**config.mk**
```make
export PLATFORM = asap7
export DESIGN_NAME = muldiv_sequencer_flat
export DESIGN_NICKNAME = d
export VERILOG_FILES = /design/src/rtl/muldiv_pkg.sv /design/src/rtl/muldiv_sequencer_if.sv /design/src/rtl/muldiv_step_counter.sv /design/src/rtl/muldiv_sequencer.sv /design/src/flat_wrapper.sv
export SDC_FILE = /design/constraint.sdc
export NUM_CORES = 1
export LEC_CHECK = 0
export BUFFER_PORTS_ARGS = -buffer_cell BUFx2_ASAP7_75t_R
export CAP_MARGIN = 30
export CORE_UTILIZATION = 41
export CORNER = TC
export DETAILED_ROUTE_END_ITERATION = 12
export MAX_ROUTING_LAYER = M5
export PLACE_DENSITY_LB_ADDON = 0.3
export SYNTH_ARGS = -nofsm -noshare
export SYNTH_HDL_FRONTEND = slang
export SYNTH_SLANG_ARGS = --single-unit
```
**constraint.sdc**
```tcl
# times in ps, capacitances in fF
create_clock -name clk -period 310 [get_ports clk]
set_input_delay 31 -clock clk [delete_from_list [all_inputs] [get_ports clk]]
set_output_delay 31 -clock clk [all_outputs]
set_load 0.5 [all_outputs]
```
**src/rtl/muldiv_pkg.sv**
```systemverilog
// muldiv_pkg: shared types and defaults for the mul/div sequencer.
//  state_t            FSM state encoding (7 states in 3 bits; code 7 is illegal)
//  OP_MUL / OP_DIV    encodings of the op input
//  MUL_STEPS_DEF      shift-add iterations per multiply
//  DIV_STEPS_DEF      quotient bits produced per divide
package muldiv_pkg;

  typedef enum logic [2:0] {
    IDLE  = 3'd0,
    LOAD  = 3'd1,
    TEST  = 3'd2,
    WRITE = 3'd3,
    SHIFT = 3'd4,
    DONE  = 3'd5,
    ERR   = 3'd6
  } state_t;

  localparam logic OP_MUL = 1'b0;
  localparam logic OP_DIV = 1'b1;

  localparam int MUL_STEPS_DEF = 4;
  localparam int DIV_STEPS_DEF = 5;

endpackage

```
**src/rtl/muldiv_sequencer_if.sv**
```systemverilog
// muldiv_sequencer_if: control bundle between the sequencer, the key FSM and
// the shared shift register / ALU datapath.
//  key FSM  -> seq : start, op, divisor_zero
//  datapath -> seq : c, borrow
//  seq -> datapath : ld_multiplier, ld_dividend, alu_sub, wr_result, sh, q_in
//  seq -> key FSM  : busy, done, err
// master = sequencer side, slave = its environment.
interface muldiv_sequencer_if;

  logic start;
  logic op;
  logic c;
  logic borrow;
  logic divisor_zero;
  logic ld_multiplier;
  logic ld_dividend;
  logic alu_sub;
  logic wr_result;
  logic sh;
  logic q_in;
  logic busy;
  logic done;
  logic err;

  modport master (
    input  start, op, c, borrow, divisor_zero,
    output ld_multiplier, ld_dividend, alu_sub, wr_result, sh, q_in,
           busy, done, err
  );

  modport slave (
    output start, op, c, borrow, divisor_zero,
    input  ld_multiplier, ld_dividend, alu_sub, wr_result, sh, q_in,
           busy, done, err
  );

endinterface

```
**src/rtl/muldiv_step_counter.sv**
```systemverilog
// muldiv_step_counter: iteration counter for the sequencer.
//  clk    in  clock, rising edge
//  rst    in  synchronous active-high reset (counter -> 0)
//  clr    in  synchronous clear (counter -> 0)
//  inc    in  increment by one
//  limit  in  index of the final step
//  last   out counter currently equals limit
module muldiv_step_counter #(
  parameter int CNT_W = 3
) (
  input  logic             clk,
  input  logic             rst,
  input  logic             clr,
  input  logic             inc,
  input  logic [CNT_W-1:0] limit,
  output logic             last
);

  logic [CNT_W-1:0] cnt;

  always_ff @(posedge clk) begin
    if (rst || clr) cnt <= '0;
    else if (inc)   cnt <= cnt + 1'b1;
  end

  assign last = (cnt == limit);

endmodule

```
**src/rtl/muldiv_sequencer.sv**
```systemverilog
// muldiv_sequencer: control FSM for the shared mul/div shift register + ALU.
// Runs a 4x4 shift-add multiply or an 8/4 restoring divide by strobing the
// datapath, and reports completion to the key FSM with a one-cycle done pulse.
//  clk  in   clock, rising edge
//  rst  in   synchronous active-high reset; aborts any operation in flight
//  bus  master modport of muldiv_sequencer_if (handshake + datapath strobes)
// All outputs are Moore decodes of state, op_r and qbit_r.
module muldiv_sequencer
  import muldiv_pkg::*;
#(
  parameter int MUL_STEPS = MUL_STEPS_DEF,
  parameter int DIV_STEPS = DIV_STEPS_DEF,
  parameter int CNT_W     = 3
) (
  input logic               clk,
  input logic               rst,
  muldiv_sequencer_if.master bus
);

  state_t state, state_nx;
  logic   op_r, op_nx;
  logic   qbit_r, qbit_nx;
  logic   cnt_last;

  // Limit follows the captured op, so the counter never runs past the
  // longer of the two step counts.
  logic [CNT_W-1:0] limit;
  assign limit = (op_r == OP_DIV) ? CNT_W'(DIV_STEPS - 1) : CNT_W'(MUL_STEPS - 1);

  muldiv_step_counter #(.CNT_W(CNT_W)) u_cnt (
    .clk   (clk),
    .rst   (rst),
    .clr   (state == LOAD),
    .inc   (state == SHIFT),
    .limit (limit),
    .last  (cnt_last)
  );

  always_ff @(posedge clk) begin
    if (rst) begin
      state  <= IDLE;
      op_r   <= OP_MUL;
      qbit_r <= 1'b0;
    end else begin
      state  <= state_nx;
      op_r   <= op_nx;
      qbit_r <= qbit_nx;
    end
  end

  // Next state
  always_comb begin
    state_nx = IDLE;
    op_nx    = op_r;
    qbit_nx  = qbit_r;
    case (state)
      IDLE: begin
        state_nx = IDLE;
        if (bus.start) begin
          state_nx = LOAD;
          op_nx    = bus.op;
        end
      end
      LOAD: begin
        qbit_nx  = 1'b0;
        state_nx = (op_r == OP_DIV && bus.divisor_zero) ? ERR : TEST;
      end
      TEST: begin
        if (op_r == OP_DIV) begin
          // Trial subtraction fits -> commit it and shift in a 1.
          qbit_nx  = ~bus.borrow;
          state_nx = bus.borrow ? SHIFT : WRITE;
        end else begin
          state_nx = bus.c ? WRITE : SHIFT;
        end
      end
      WRITE:   state_nx = SHIFT;
      SHIFT:   state_nx = cnt_last ? DONE : TEST;
      DONE:    state_nx = IDLE;
      ERR:     state_nx = IDLE;
      default: state_nx = IDLE;
    endcase
  end

  // Output decode
  always_comb begin
    bus.ld_multiplier = 1'b0;
    bus.ld_dividend   = 1'b0;
    bus.alu_sub       = 1'b0;
    bus.wr_result     = 1'b0;
    bus.sh            = 1'b0;
    bus.q_in          = 1'b0;
    bus.busy          = 1'b0;
    bus.done          = 1'b0;
    bus.err           = 1'b0;
    case (state)
      LOAD: begin
        bus.busy          = 1'b1;
        bus.ld_multiplier = (op_r == OP_MUL);
        bus.ld_dividend   = (op_r == OP_DIV);
      end
      TEST: begin
        bus.busy    = 1'b1;
        bus.alu_sub = op_r;
      end
      WRITE: begin
        bus.busy      = 1'b1;
        bus.wr_result = 1'b1;
        bus.alu_sub   = op_r;
      end
      SHIFT: begin
        bus.busy = 1'b1;
        bus.sh   = 1'b1;
        bus.q_in = op_r & qbit_r;
      end
      DONE: bus.done = 1'b1;
      ERR: begin
        bus.done = 1'b1;
        bus.err  = 1'b1;
      end
      default: ;
    endcase
  end

endmodule

```
**src/flat_wrapper.sv**
```systemverilog
// flat-port wrapper written by rule: the top's interface ports become plain ports
module muldiv_sequencer_flat import muldiv_pkg::*;
#(
  parameter int MUL_STEPS = MUL_STEPS_DEF,
  parameter int DIV_STEPS = DIV_STEPS_DEF,
  parameter int CNT_W     = 3
)
  (clk, rst, bus_start, bus_op, bus_c, bus_borrow, bus_divisor_zero, bus_ld_multiplier, bus_ld_dividend, bus_alu_sub, bus_wr_result, bus_sh, bus_q_in, bus_busy, bus_done, bus_err);
  muldiv_sequencer_if bus_i ();
  input logic clk;
  input logic rst;
  input wire logic [$bits(bus_i.start)-1:0] bus_start;
  input wire logic [$bits(bus_i.op)-1:0] bus_op;
  input wire logic [$bits(bus_i.c)-1:0] bus_c;
  input wire logic [$bits(bus_i.borrow)-1:0] bus_borrow;
  input wire logic [$bits(bus_i.divisor_zero)-1:0] bus_divisor_zero;
  output wire logic [$bits(bus_i.ld_multiplier)-1:0] bus_ld_multiplier;
  output wire logic [$bits(bus_i.ld_dividend)-1:0] bus_ld_dividend;
  output wire logic [$bits(bus_i.alu_sub)-1:0] bus_alu_sub;
  output wire logic [$bits(bus_i.wr_result)-1:0] bus_wr_result;
  output wire logic [$bits(bus_i.sh)-1:0] bus_sh;
  output wire logic [$bits(bus_i.q_in)-1:0] bus_q_in;
  output wire logic [$bits(bus_i.busy)-1:0] bus_busy;
  output wire logic [$bits(bus_i.done)-1:0] bus_done;
  output wire logic [$bits(bus_i.err)-1:0] bus_err;
  assign bus_i.start = bus_start;
  assign bus_i.op = bus_op;
  assign bus_i.c = bus_c;
  assign bus_i.borrow = bus_borrow;
  assign bus_i.divisor_zero = bus_divisor_zero;
  assign bus_ld_multiplier = bus_i.ld_multiplier;
  assign bus_ld_dividend = bus_i.ld_dividend;
  assign bus_alu_sub = bus_i.alu_sub;
  assign bus_wr_result = bus_i.wr_result;
  assign bus_sh = bus_i.sh;
  assign bus_q_in = bus_i.q_in;
  assign bus_busy = bus_i.busy;
  assign bus_done = bus_i.done;
  assign bus_err = bus_i.err;
  muldiv_sequencer #(.MUL_STEPS(MUL_STEPS), .DIV_STEPS(DIV_STEPS), .CNT_W(CNT_W)) u_core (.clk(clk), .rst(rst), .bus(bus_i));
endmodule
```
## Word level (Yosys, flattened, before mapping)

Index checks and enable logic that the tools add are counted.
Widths: inputs -> output; s select.

- Equality and inequality tests: 8
- Reduce and logical (&&, ||, !) cells: 9
- Multiplexer cells: 19
- Add/sub/neg operators: 1
- Bitwise logic cells: 3

Operators with widths:

| operator | count |
|---|---|
| $mux 3 | 6 |
| $pmux 3 s5 | 1 |
| $mux 1 | 11 |
| $eq 3x3->1 const B | 3 |
| $eq 3x2->1 const B | 2 |
| $reduce_and 2->1 | 2 |
| $reduce_or 2->1 | 2 |
| $reduce_or 4->1 | 1 |
| $add 3x1->3 const B | 1 |
| $eq 3x1->1 const B | 1 |
| $eq 3x3->1 | 1 |
| $logic_not 3->1 | 1 |
| $ne 2x1->1 const B | 1 |
| $not 1->1 | 2 |
| $pmux 1 s2 | 1 |
| $reduce_bool 2->1 | 1 |
| $and 1x1->1 | 1 |
| $logic_and 1x1->1 | 1 |
| $logic_or 1x1->1 | 1 |

- Bits in registers: 8
- Input bits: 7
- Logic and storage cells: 44

## Longest topological paths before layout

Gate-level depths: netlist of the first run.

- Word-level depth: 4
- Depth in mapped cells: 6
- Gate-level depth less buffers: 6

## Hierarchy

From an unflattened synthesis of the first run, not the netlist that was laid out.

- Cell total of the unflattened synthesis: 70
- Area, all modules: 8.850 µm²

By module, submodules not included:

| module | area each (µm²) | times used | sequential area each (µm²) | cells an instance |
|---|---|---|---|---|
| muldiv_sequencer | 6.196 | 1 | 1.458 | 49 |
| muldiv_step_counter | 2.654 | 1 | 0.875 | 21 |

## Least setup slack after synthesis of the first run

Ideal clock, no wire load.

- Path kind: register -> register
- Start point: register u_core.op_r
- End point: register u_core.state[1]
- Cell stages (with the launch flop): 6
- Buffers on the path: 0
- Required time: 289.9 ps
- Period minus slack after synthesis: 226.9 ps
- Setup time: 20.1 ps
- Slack: 83.1 ps
- Data arrival time: 206.8 ps
- Cells stage by stage: DFFHQNx1 > INVx4 > AND2x4 > OR5x1 > OA211x2 > NOR2x2

- Cells in the longest elaborated chain, start to end: 4
- Elaborated cells between the ends (all ways): 5
- Those cells by class: 1 x eq/ne; 4 x mux

Ends and longest elaborated chain:

| element | RTL line | RTL |
|---|---|---|
| start, declared | muldiv_sequencer.sv:21 | `logic op_r, op_nx;` |
| start signal, assigned | muldiv_sequencer.sv:46 | `op_r <= op_nx;` |
| $mux 3 | muldiv_sequencer.sv:28 | `assign limit = (op_r == OP_DIV) ? CNT_W'(DIV_STEPS - 1) : CNT_W'(MUL_STEPS - 1);` |
| $eq 3x3->1 | muldiv_step_counter.sv:26 | `assign last = (cnt == limit);` |
| $mux 3 | muldiv_sequencer.sv:78 | `SHIFT: state_nx = cnt_last ? DONE : TEST;` |
| $pmux 3 s5 * | muldiv_sequencer.sv:56 | `case (state)` |
| end signal, assigned | muldiv_sequencer.sv:45 | `state <= state_nx;` |
| end, declared | muldiv_sequencer.sv:20 | `state_t state, state_nx;` |

Every way passes the cells marked *; elsewhere a longest branch is shown, timed or not.
A chain may end at the register's enable or synchronous reset.

## Final worst setup path of the first run

- Start point: register u_core.state[1]
- End point: output bus_busy

- Cells in the longest elaborated chain, start to end: 3
- Elaborated cells between the ends (all ways): 6
- Those cells by class: 4 x eq/ne; 1 x mux; 1 x reduce/logical

Ends and longest elaborated chain:

| element | RTL line | RTL |
|---|---|---|
| $eq 3x1->1, or another cell as far along | muldiv_sequencer.sv:96 | `case (state)` |
| $reduce_or 4->1 (no line) * | -- |  |
| $mux 1 * | muldiv_sequencer.sv:96 |  |
| end, declared | flat_wrapper.sv:23 | `output wire logic [$bits(bus_i.busy)-1:0] bus_busy;` |

Marks and branches as above.

==> impl_metrics.json, run 1 <==
{
  "status": "completed",
  "drv_cap": 0,
  "htreeDepth": 1,
  "worst_pin_slew_ps": 61.6,
  "drc": 0,
  "io_buffers": 15,
  "ctsResizeCount": 0,
  "combPwrFrac_pct": 27.3,
  "cts_root_buf": "BUFx2",
  "p_leak_nw": 8.72,
  "ios": 16,
  "power_frac_seq_pct": 46.3,
  "clock_power_share_pct": 26.4,
  "powerDensity_nw_per_um2": 7940,
  "yosysSeqAreaShare_pct": 30.7,
  "vdd_drop_max_v": 0.00184,
  "intPower_mw": 0.0549,
  "clk_latency_ps": 38,
  "postLayoutCoreUtil_pct": 56.2,
  "rsz0062_at_grt": "false",
  "cts_made_buffers": 3,
  "cp-start-kind": "register",
  "drt-total-wl_um": 130,
  "syn-cell-area_um2": 7.60,
  "vias_per_cell": 5.22,
  "clock-sinks": 8,
  "layout-drive-gt1-share_pct": 48.8,
  "fin_crit_sh_pct": 83.3,
  "yosys_most_used_dff": "DFFHQNx1",
  "grt_max_degree": 8,
  "setup_viol": 0,
  "grt_pass1_vias": 596,
  "clockBufferDepth": 2,
  "dp_hpwl_um": 111,
  "synth_top_cell_by_area": "DFFHQNx1",
  "post-cts-setup-buffers": 0,
  "grt_usage_pct": 5.82,
  "start_util_pct": 44.0,
  "synth_top_cell_area_share_pct": 30.7,
  "design.die.area_um2": 39.7,
  "async_reset_ff_share_pct": 0,
  "wl_per_cell_um": 1.16,
  "ys_types": 26,
  "timing.critical_path.to_type": "output port",
  "grt_pass1_wl_um": 226,
  "cts_tree": "done",
  "r2r_cells": 5,
  "crit_required_ps": 279,
  "hold_depth": 2,
  "fin_skew_ps": 1.90,
  "drt-initial-drc-count": 5,
  "vias": 585,
  "finalHoldViolations": 0,
  "final.min_clock_period_ps": 258,
  "syn_avg_cell_area_um2": 0.117,
  "cp_data_arrival_time_ps": 227,
  "firstDrtPassIters": 2,
  "syn-num-nets": 72,
  "holdCritPathClass": "in -> reg",
  "finalNetCount": 91,
  "p_sw_mw": 0.0222,
  "diodes": 0,
  "cts.clk_slew.worst_paths_ps": 16,
  "rows": 15,
  "yosysWarningCount": 1,
  "yosys-top-cells-area": "DFFHQNx1, AND2x2, AND3x1",
  "ys_ff_latch": 8,
  "fmaxAchievable_mhz": 3870,
  "synth_cells": 65,
  "area_growth_pct": 27.8,
  "slew_violations": 0,
  "holdWs_ps": 13.6,
  "gp_congestion": 0.517,
  "setup-tns-final_ps": 0,
  "grt_overflow": 0,
  "core-area_um2": 17.3,
  "die_h_um": 6.30,
  "p_sw_share_pct": 28.8,
  "relSlewSlack_pct": 80.8,
  "die_x_um": 6.30,
  "ant_nets": 0,
  "hold_buffers": 0,
  "cp_max_fo": 7,
  "crit_type": "reg -> out"
}
==> final cells by class <==
type | instances | area [um^2]
fillers | 104 | 7.57
multi-input cells | 46 | 4.69
flip-flops and latches | 8 | 2.33
repair buffers | 15 | 1.09
well taps | 30 | 0.875
inverters | 10 | 0.496
clock buffers | 3 | 0.219
==> final timing paths <==
path,start,endpoint,slack (ps)
worst max register to register,u_core.op_r,u_core.state[1],78
worst min register to register,u_core.qbit_r,u_core.qbit_r,67
worst max-delay path,u_core.state[1],bus_busy,52
worst min-delay path,rst,u_core.state[2],14
==> critical path, cell delays in order (launching register included) <==
cell and delay [ps]:
DFFHQNx1 74, NAND2x1 24, OR2x2 32, INVx2 16, OR2x2 25, BUFx2 18
==> layout by cell type, fill, tap and decap left out, drive strengths merged <==
cell type,netlist,final
OAI21,1,1
AO22,1,1
AND3,6,6
NOR2,5,5
AND4,1,1
NAND2,3,3
AO21,1,1
BUF,1,18
XOR2,2,2
OR5,1,1
OR4,1,1
AND2,9,9
AOI21,2,2
INV,10,10
OA211,2,2
OR3,4,4
NAND3,1,1
OA21,2,2
DFFHQN,8,8
OR2,4,4
==> synth_stat cells, types with 2 or more instances <==
master	count
AND2x2	8
AND3x1	6
AOI21x1	2
DFFHQNx1	8
INVx1	8
NAND2x1	3
NOR2x1	4
OA211x2	2
OA21x2	2
OR2x2	3
OR3x1	4
==> state kept, by name (all words and copies together), names as in the netlist <==
name	count
u_core.op_r	1
u_core.u_cnt.cnt	3
u_core.state	3
u_core.qbit_r	1
==> power by group through the flow <==
stage	clock network [mW]	logic, mW	registers [mW]
after floorplan	0	0.0171	0.0363
after global placement	0	0.0212	0.0367
after detailed placement	0	0.0212	0.0367
after CTS	0.0205	0.0212	0.0357
after global routing	0.0218	0.0221	0.0358
final	0.0203	0.0211	0.0357
==> routing by layer <==
metal / wire length [um] / up-vias / GRT usage [%]
M5: 5 / 0 / 1.79
M2: 52 / 293 / 8.70
M3: 65 / 32 / 8.91
M7: 0 / - / -
M1: - / 246 / -
M4: 7 / 14 / 2.47
M6: 0 / 0 / -
==> cells by family after synthesis <==
group	count (synthesis)	share of synthesized area (%)
AO/OA/AOI/OAI	9	13.2
XOR/XNOR	2	4.41
buffers and inverters	11	7.49
flip-flops	8	30.7
AND/OR/NAND/NOR	35	44.1
==> per-stage QoR <==
stage | std cells | setup slack, ps | total power [mW] | instance area (um^2)
2_1_floorplan | 65 | 83.1 | 0.0534 | 7.60
3_3_place_gp | 109 | 77.7 | 0.0579 | 9.49
3_5_place_dp | 109 | 75.0 | 0.0579 | 9.49
4_1_cts | 112 | 50.7 | 0.0775 | 9.71
5_1_grt | 112 | 43.9 | 0.0796 | 9.71
6_report | 112 | 51.7 | 0.0771 | 9.71
Note: power is estimated with default switching activity, not from simulation.
==> run 2: changes to the inputs <==
--- a/config.mk
+++ b/config.mk
@@ -5,6 +5,7 @@
 export SDC_FILE = /design/constraint.sdc
 export NUM_CORES = 1
 export LEC_CHECK = 0
+export ABC_AREA = 1
 export BUFFER_PORTS_ARGS = -buffer_cell BUFx2_ASAP7_75t_R
 export CAP_MARGIN = 30
 export CORE_UTILIZATION = 41
==> constraint.sdc (replaced) <==
# times in ps, capacitances in fF
create_clock -name clk -period 210 [get_ports clk]
set_input_delay 21 -clock clk [delete_from_list [all_inputs] [get_ports clk]]
set_output_delay 21 -clock clk [all_outputs]
set_load 0.5 [all_outputs]
==> impl_metrics.json, run 2 <==
{
  "yosys-top-cells-area": "DFFHQNx1, AOI21x1, NOR2x1",
  "path_buf_inv": 2,
  "post-place-ws_ps": 6.50,
  "clk_latency_ps": 37,
  "finalNetCount": 119,
  "io_buffers": 15,
  "start_util_pct": 42.1,
  "timing.critical_path.to_type": "output port",
  "busiest_layer": "M3",
  "final.min_clock_period_ps": 229,
  "area_growth_pct": 47.5,
  "drt-total-wl_um": 171,
  "cp-start-kind": "register",
  "grt_max_degree": 8,
  "syn-num-nets": 83,
  "grt_usage_pct": 7.11,
  "syn_avg_cell_area_um2": 0.118,
  "p_leak_nw": 13.1,
  "die_x_um": 6.68,
  "synthMostInstantiatedCell": "INVx1",
  "cts_root_buf": "BUFx2",
  "ys_types": 22,
  "yosys_most_used_dff": "DFFHQNx1",
  "reg_top3": "u_core.state (3), u_core.u_cnt.cnt (3)",
  "final_cell_mix": "BUFx3, BUFx2, INVx1",
  "finalHoldViolations": 0,
  "synth_top_cell_area_share_pct": 26.0,
  "setup_viol": 6,
  "ys_ff_latch": 8,
  "synth_top_cell_by_area": "DFFHQNx1",
  "postLayoutCoreUtil_pct": 62.0,
  "synthAdderAreaFrac_pct": 0,
  "async_reset_ff_share_pct": 0,
  "yosysWarningCount": 1,
  "worst_pin_slew_ps": 48.5,
  "synth_comb_area_leader": "simple AND/OR/NAND/NOR gates",
  "vdd_drop_max_v": 0.00512,
  "core-area_um2": 21.3,
  "slew_violations": 0,
  "diodes": 0,
  "yosysSeqAreaShare_pct": 26.0,
  "fin_ws_ps": -18.6,
  "grt_pass1_wl_um": 308,
  "ios": 16,
  "synth_xor_area_share_pct": 0,
  "status": "finished with violations",
  "layout-drive-gt1-share_pct": 46.4,
  "grt_overflow": 0,
  "path_delay_family": "flip-flops",
  "clock-sinks": 8,
  "synth_top_cells_by_count": "INVx1, AOI21x1, NOR2x1, DFFHQNx1, NAND2x1",
  "wl_per_cell_um": 1.19,
  "setup-tns-final_ps": -71.3,
  "place_inst": 131,
  "crit_type": "reg -> out",
  "htreeDepth": 1,
  "cts.clk_slew.worst_paths_ps": 16,
  "holdWs_ps": 2.74,
  "slowest_delay_ps": 78,
  "fmaxAchievable_mhz": 4370,
  "grtUsagem4_pct": 2.33,
  "gp_congestion": 0.508,
  "critPathSlowestCell": "DFFHQNx2",
  "cp_data_arrival_time_ps": 208,
  "grt_pass1_vias": 737,
  "vias_per_cell": 5.11,
  "drv_cap": 0,
  "cts_tree": "done",
  "final_common_cell": "BUFx3",
  "syn-cell-area_um2": 8.97,
  "drc": 0,
  "holdCritPathClass": "in -> reg",
  "relSlewSlack_pct": 84.8,
  "firstDrtPassIters": 2,
  "violations": "setup timing",
  "grt_use_m2_pct": 10.8,
  "powerDensity_nw_per_um2": 12100,
  "design.die.area_um2": 44.6,
  "vias": 736,
  "instances_no_fill": 144,
  "cp_max_fo": 5,
  "rows": 17,
  "synth_cells": 76,
  "synth-compound-area-share_pct": 25.2,
  "rsz0062_at_grt": "true",
  "crit_chain": "NAND3x1 -> INVx2 -> OR3x1 -> BUFx3",
  "m3_usage_pct": 11.7,
  "ant_nets": 0,
  "fin_crit_sh_pct": 109,
  "cts_made_buffers": 3,
  "crit_required_ps": 189,
  "drt-initial-drc-count": 1,
  "dp_hpwl_um": 138,
  "clockBufferDepth": 2,
  "synth_simple_gate_area_share_pct": 37.4,
  "fin_skew_ps": 1.97,
  "die_h_um": 6.68
}
## run 2: worst register-to-register path, stage by stage (launching register included)
cell	delay, ps
DFFHQNx2	75
INVx3	18
NAND3x2	21
BUFx6f	23
BUFx6f	16
OAI21x1	12
AND2x2	23
NOR2x1	11
## run 2: final cells by class
class | instances | area (um^2)
Clock buffer | 3 | 0.219
Fill cell | 119 | 8.09
Inverter | 15 | 0.714
Multi-Input combinational cell | 50 | 5.79
Sequential cell | 8 | 2.35
Tap cell | 34 | 0.991
Timing Repair Buffer | 34 | 3.16
## run 2: final timing paths
path,from,to,slack [ps],depth (start not counted)
min,bus_op,u_core.op_r,3,3
max,u_core.state[0],bus_busy,-19,4
max reg2reg,u_core.state[0],u_core.qbit_r,2,7
min reg2reg,u_core.u_cnt.cnt[1],u_core.u_cnt.cnt[1],65,1
## run 2: layer usage
layer | share of wire (%) | vias to the layer above | wire length, um
M1 | - | 311 | -
M4 | 7.6 | 8 | 13
M7 | 0 | - | 0
M2 | 39 | 385 | 66
M6 | 0 | 0 | 0
M5 | 2.9 | 0 | 5
M3 | 51 | 32 | 87
## run 2: what timing repair did
item / 4_1_cts / 5_1_grt
gates cloned: 0 / 0
pin swaps: 5 / 4
endpoints found under the setup margin: 9 / 11
hold endpoints to repair: 0 / 0
gates resized for setup: 13 / 2
setup buffers: 10 / 1
hold buffers: 0 / 0
## run 2: report_power, final
| group | leakage (nW) | internal (mW) | switching [mW] |
|---|---|---|---|
| clock | 0.205 | 0.0146 | 0.0150 |
| sequential | 1.83 | 0.0516 | 0.00395 |
| combinational | 11.1 | 0.0370 | 0.0384 |
## run 2: kinds of logic after synthesis
group / count (synthesis)
AOI/OAI and AO/OA: 19
buffers and inverters: 18
DFF: 8
and+or+nand+nor: 31
## run 2: per-stage QoR
stage	instance area, um^2	power (mW)
finish	13.2	0.161
global route	13.2	0.165
CTS	13.2	0.161
floorplan	8.97	0.0993
detailed placement	11.6	0.116
global placement	11.6	0.116
==> run 3: changes to the inputs <==
--- a/config.mk
+++ b/config.mk
@@ -5,7 +5,6 @@
 export SDC_FILE = /design/constraint.sdc
 export NUM_CORES = 1
 export LEC_CHECK = 0
-export ABC_AREA = 1
 export BUFFER_PORTS_ARGS = -buffer_cell BUFx2_ASAP7_75t_R
 export CAP_MARGIN = 30
 export CORE_UTILIZATION = 41
==> impl_metrics.json, run 3 (same netlist as run 1, synthesis figures left out) <==
{
  "rsz0062_at_grt": "true",
  "die_h_um": 6.30,
  "firstDrtPassIters": 1,
  "power_frac_seq_pct": 39.5,
  "ios": 16,
  "p_sw_mw": 0.0359,
  "fin_skew_ps": 3.27,
  "intPower_mw": 0.0924,
  "grt_usage_pct": 6.38,
  "drt-initial-drc-count": 0,
  "gp_congestion": 0.515,
  "clock_power_share_pct": 27.6,
  "path_buf_inv": 2,
  "clock-sinks": 8,
  "powerDensity_nw_per_um2": 11500,
  "clk_latency_ps": 39,
  "critPathSlowestCell": "DFFHQNx1",
  "rows": 15,
  "violations": "setup timing",
  "cts.clk_slew.worst_paths_ps": 18,
  "relSlewSlack_pct": 84.3,
  "place_area_um2": 10.3,
  "drt-total-wl_um": 149,
  "io_buffers": 15,
  "n_fill_cell": 106,
  "start_util_pct": 44.0,
  "drv_cap": 0,
  "p_leak_nw": 11.9,
  "cp_data_arrival_time_ps": 205,
  "p_total_mw": 0.128,
  "final_common_cell": "BUFx2",
  "slowest_delay_ps": 62,
  "grt_pass1_vias": 642,
  "cp-start-kind": "register",
  "vias_per_cell": 5.31,
  "status": "finished with violations",
  "hold_buffers": 0,
  "holdWs_ps": 2.84,
  "dp_hpwl_um": 120,
  "vias": 659,
  "wl_per_cell_um": 1.20,
  "final.min_clock_period_ps": 226,
  "timing.critical_path.to_type": "output port",
  "htreeDepth": 1,
  "cts_made_buffers": 3,
  "p_sw_share_pct": 28.0,
  "post-place-ws_ps": -3.87,
  "layout-drive-gt1-share_pct": 58.5,
  "cts_tree": "done",
  "fin_area_um2": 11.2,
  "core-area_um2": 17.3,
  "clockBufferDepth": 2,
  "fmaxAchievable_mhz": 4430,
  "fin_ws_ps": -15.7,
  "die_x_um": 6.30,
  "drc": 0,
  "cts_root_buf": "BUFx2",
  "cp_max_fo": 4,
  "crit_type": "reg -> out",
  "finalNetCount": 102,
  "grt_overflow": 0,
  "ant_nets": 0,
  "fin_crit_sh_pct": 107,
  "grt_pass1_wl_um": 250,
  "vdd_drop_max_v": 0.00355,
  "worst_pin_slew_ps": 50.4,
  "setup_viol": 8,
  "reg_top3": "u_core.state (3), u_core.u_cnt.cnt (3)",
  "crit_chain": "NAND2x1 -> OR2x2 -> OR3x1 -> INVx1 -> BUFx3",
  "slew_violations": 0,
  "path_delay_family": "simple AND/OR/NAND/NOR gates",
  "crit_required_ps": 189,
  "final_cell_mix": "BUFx2, BUFx3, AND2x2",
  "finalHoldViolations": 0,
  "combPwrFrac_pct": 32.9,
  "diodes": 0,
  "design.die.area_um2": 39.7,
  "grt_max_degree": 6,
  "holdCritPathClass": "in -> reg",
  "area_growth_pct": 47.0
}
-- run 3: path summary, 6_finish.rpt --
path / cells after the start / end / slack, ps / startpoint
worst min register to register: 2 / u_core.qbit_r / 67 / u_core.qbit_r
worst min-delay path: 2 / u_core.state[2] / 3 / rst
worst max-delay path: 5 / bus_q_in / -16 / u_core.state[0]
worst max register to register: 5 / u_core.state[1] / -5 / u_core.state[1]
-- run 3: layout make-up --
class	count	area [um^2]	share of cell area, %
multi-input cells	46	4.75	42.6
repair buffers	26	2.36	21.1
flip-flops and latches	8	2.35	21.0
well taps	30	0.875	7.83
inverters	10	0.539	4.83
clock buffers	4	0.292	2.61
-- run 3: metal layers --
metal	vias to the layer above	share of wire (%)	track usage (%)	wire, um
M4	15	6.7	2.58	10
M5	0	3.4	1.69	5
M2	337	38	9.79	56
M6	0	0	-	0
M7	-	0	-	0
M3	37	50	9.85	75
M1	270	-	-	-
-- run 3: metrics by stage --
stage / setup TNS, ps / util, % / std cells
final: -79.2 / 64.6 / 124
after global routing: -136 / 64.6 / 124
after CTS: -74.6 / 63.8 / 124
after detailed placement: -3.87 / 59.4 / 117
after global placement: -0.615 / 59.4 / 117
after floorplan: -11.0 / - / 65
-- run 3: what timing repair did --
| action | in CTS | in global routing |
|---|---|---|
| setup buffers | 4 | 0 |
| gates resized for setup | 7 | 4 |
| endpoints found under the setup margin | 9 | 10 |
| cloned | 0 | 0 |
| pin swaps | 5 | 0 |
-- run 3: power by group through the flow --
stage	Clock (mW)	Combinational (mW)	Sequential (mW)
final	0.0354	0.0422	0.0507
after global placement	0	0.0381	0.0521
after detailed placement	0	0.0384	0.0521
after global routing	0.0374	0.0439	0.0508
after CTS	0.0358	0.0407	0.0507
after floorplan	0	0.0253	0.0538
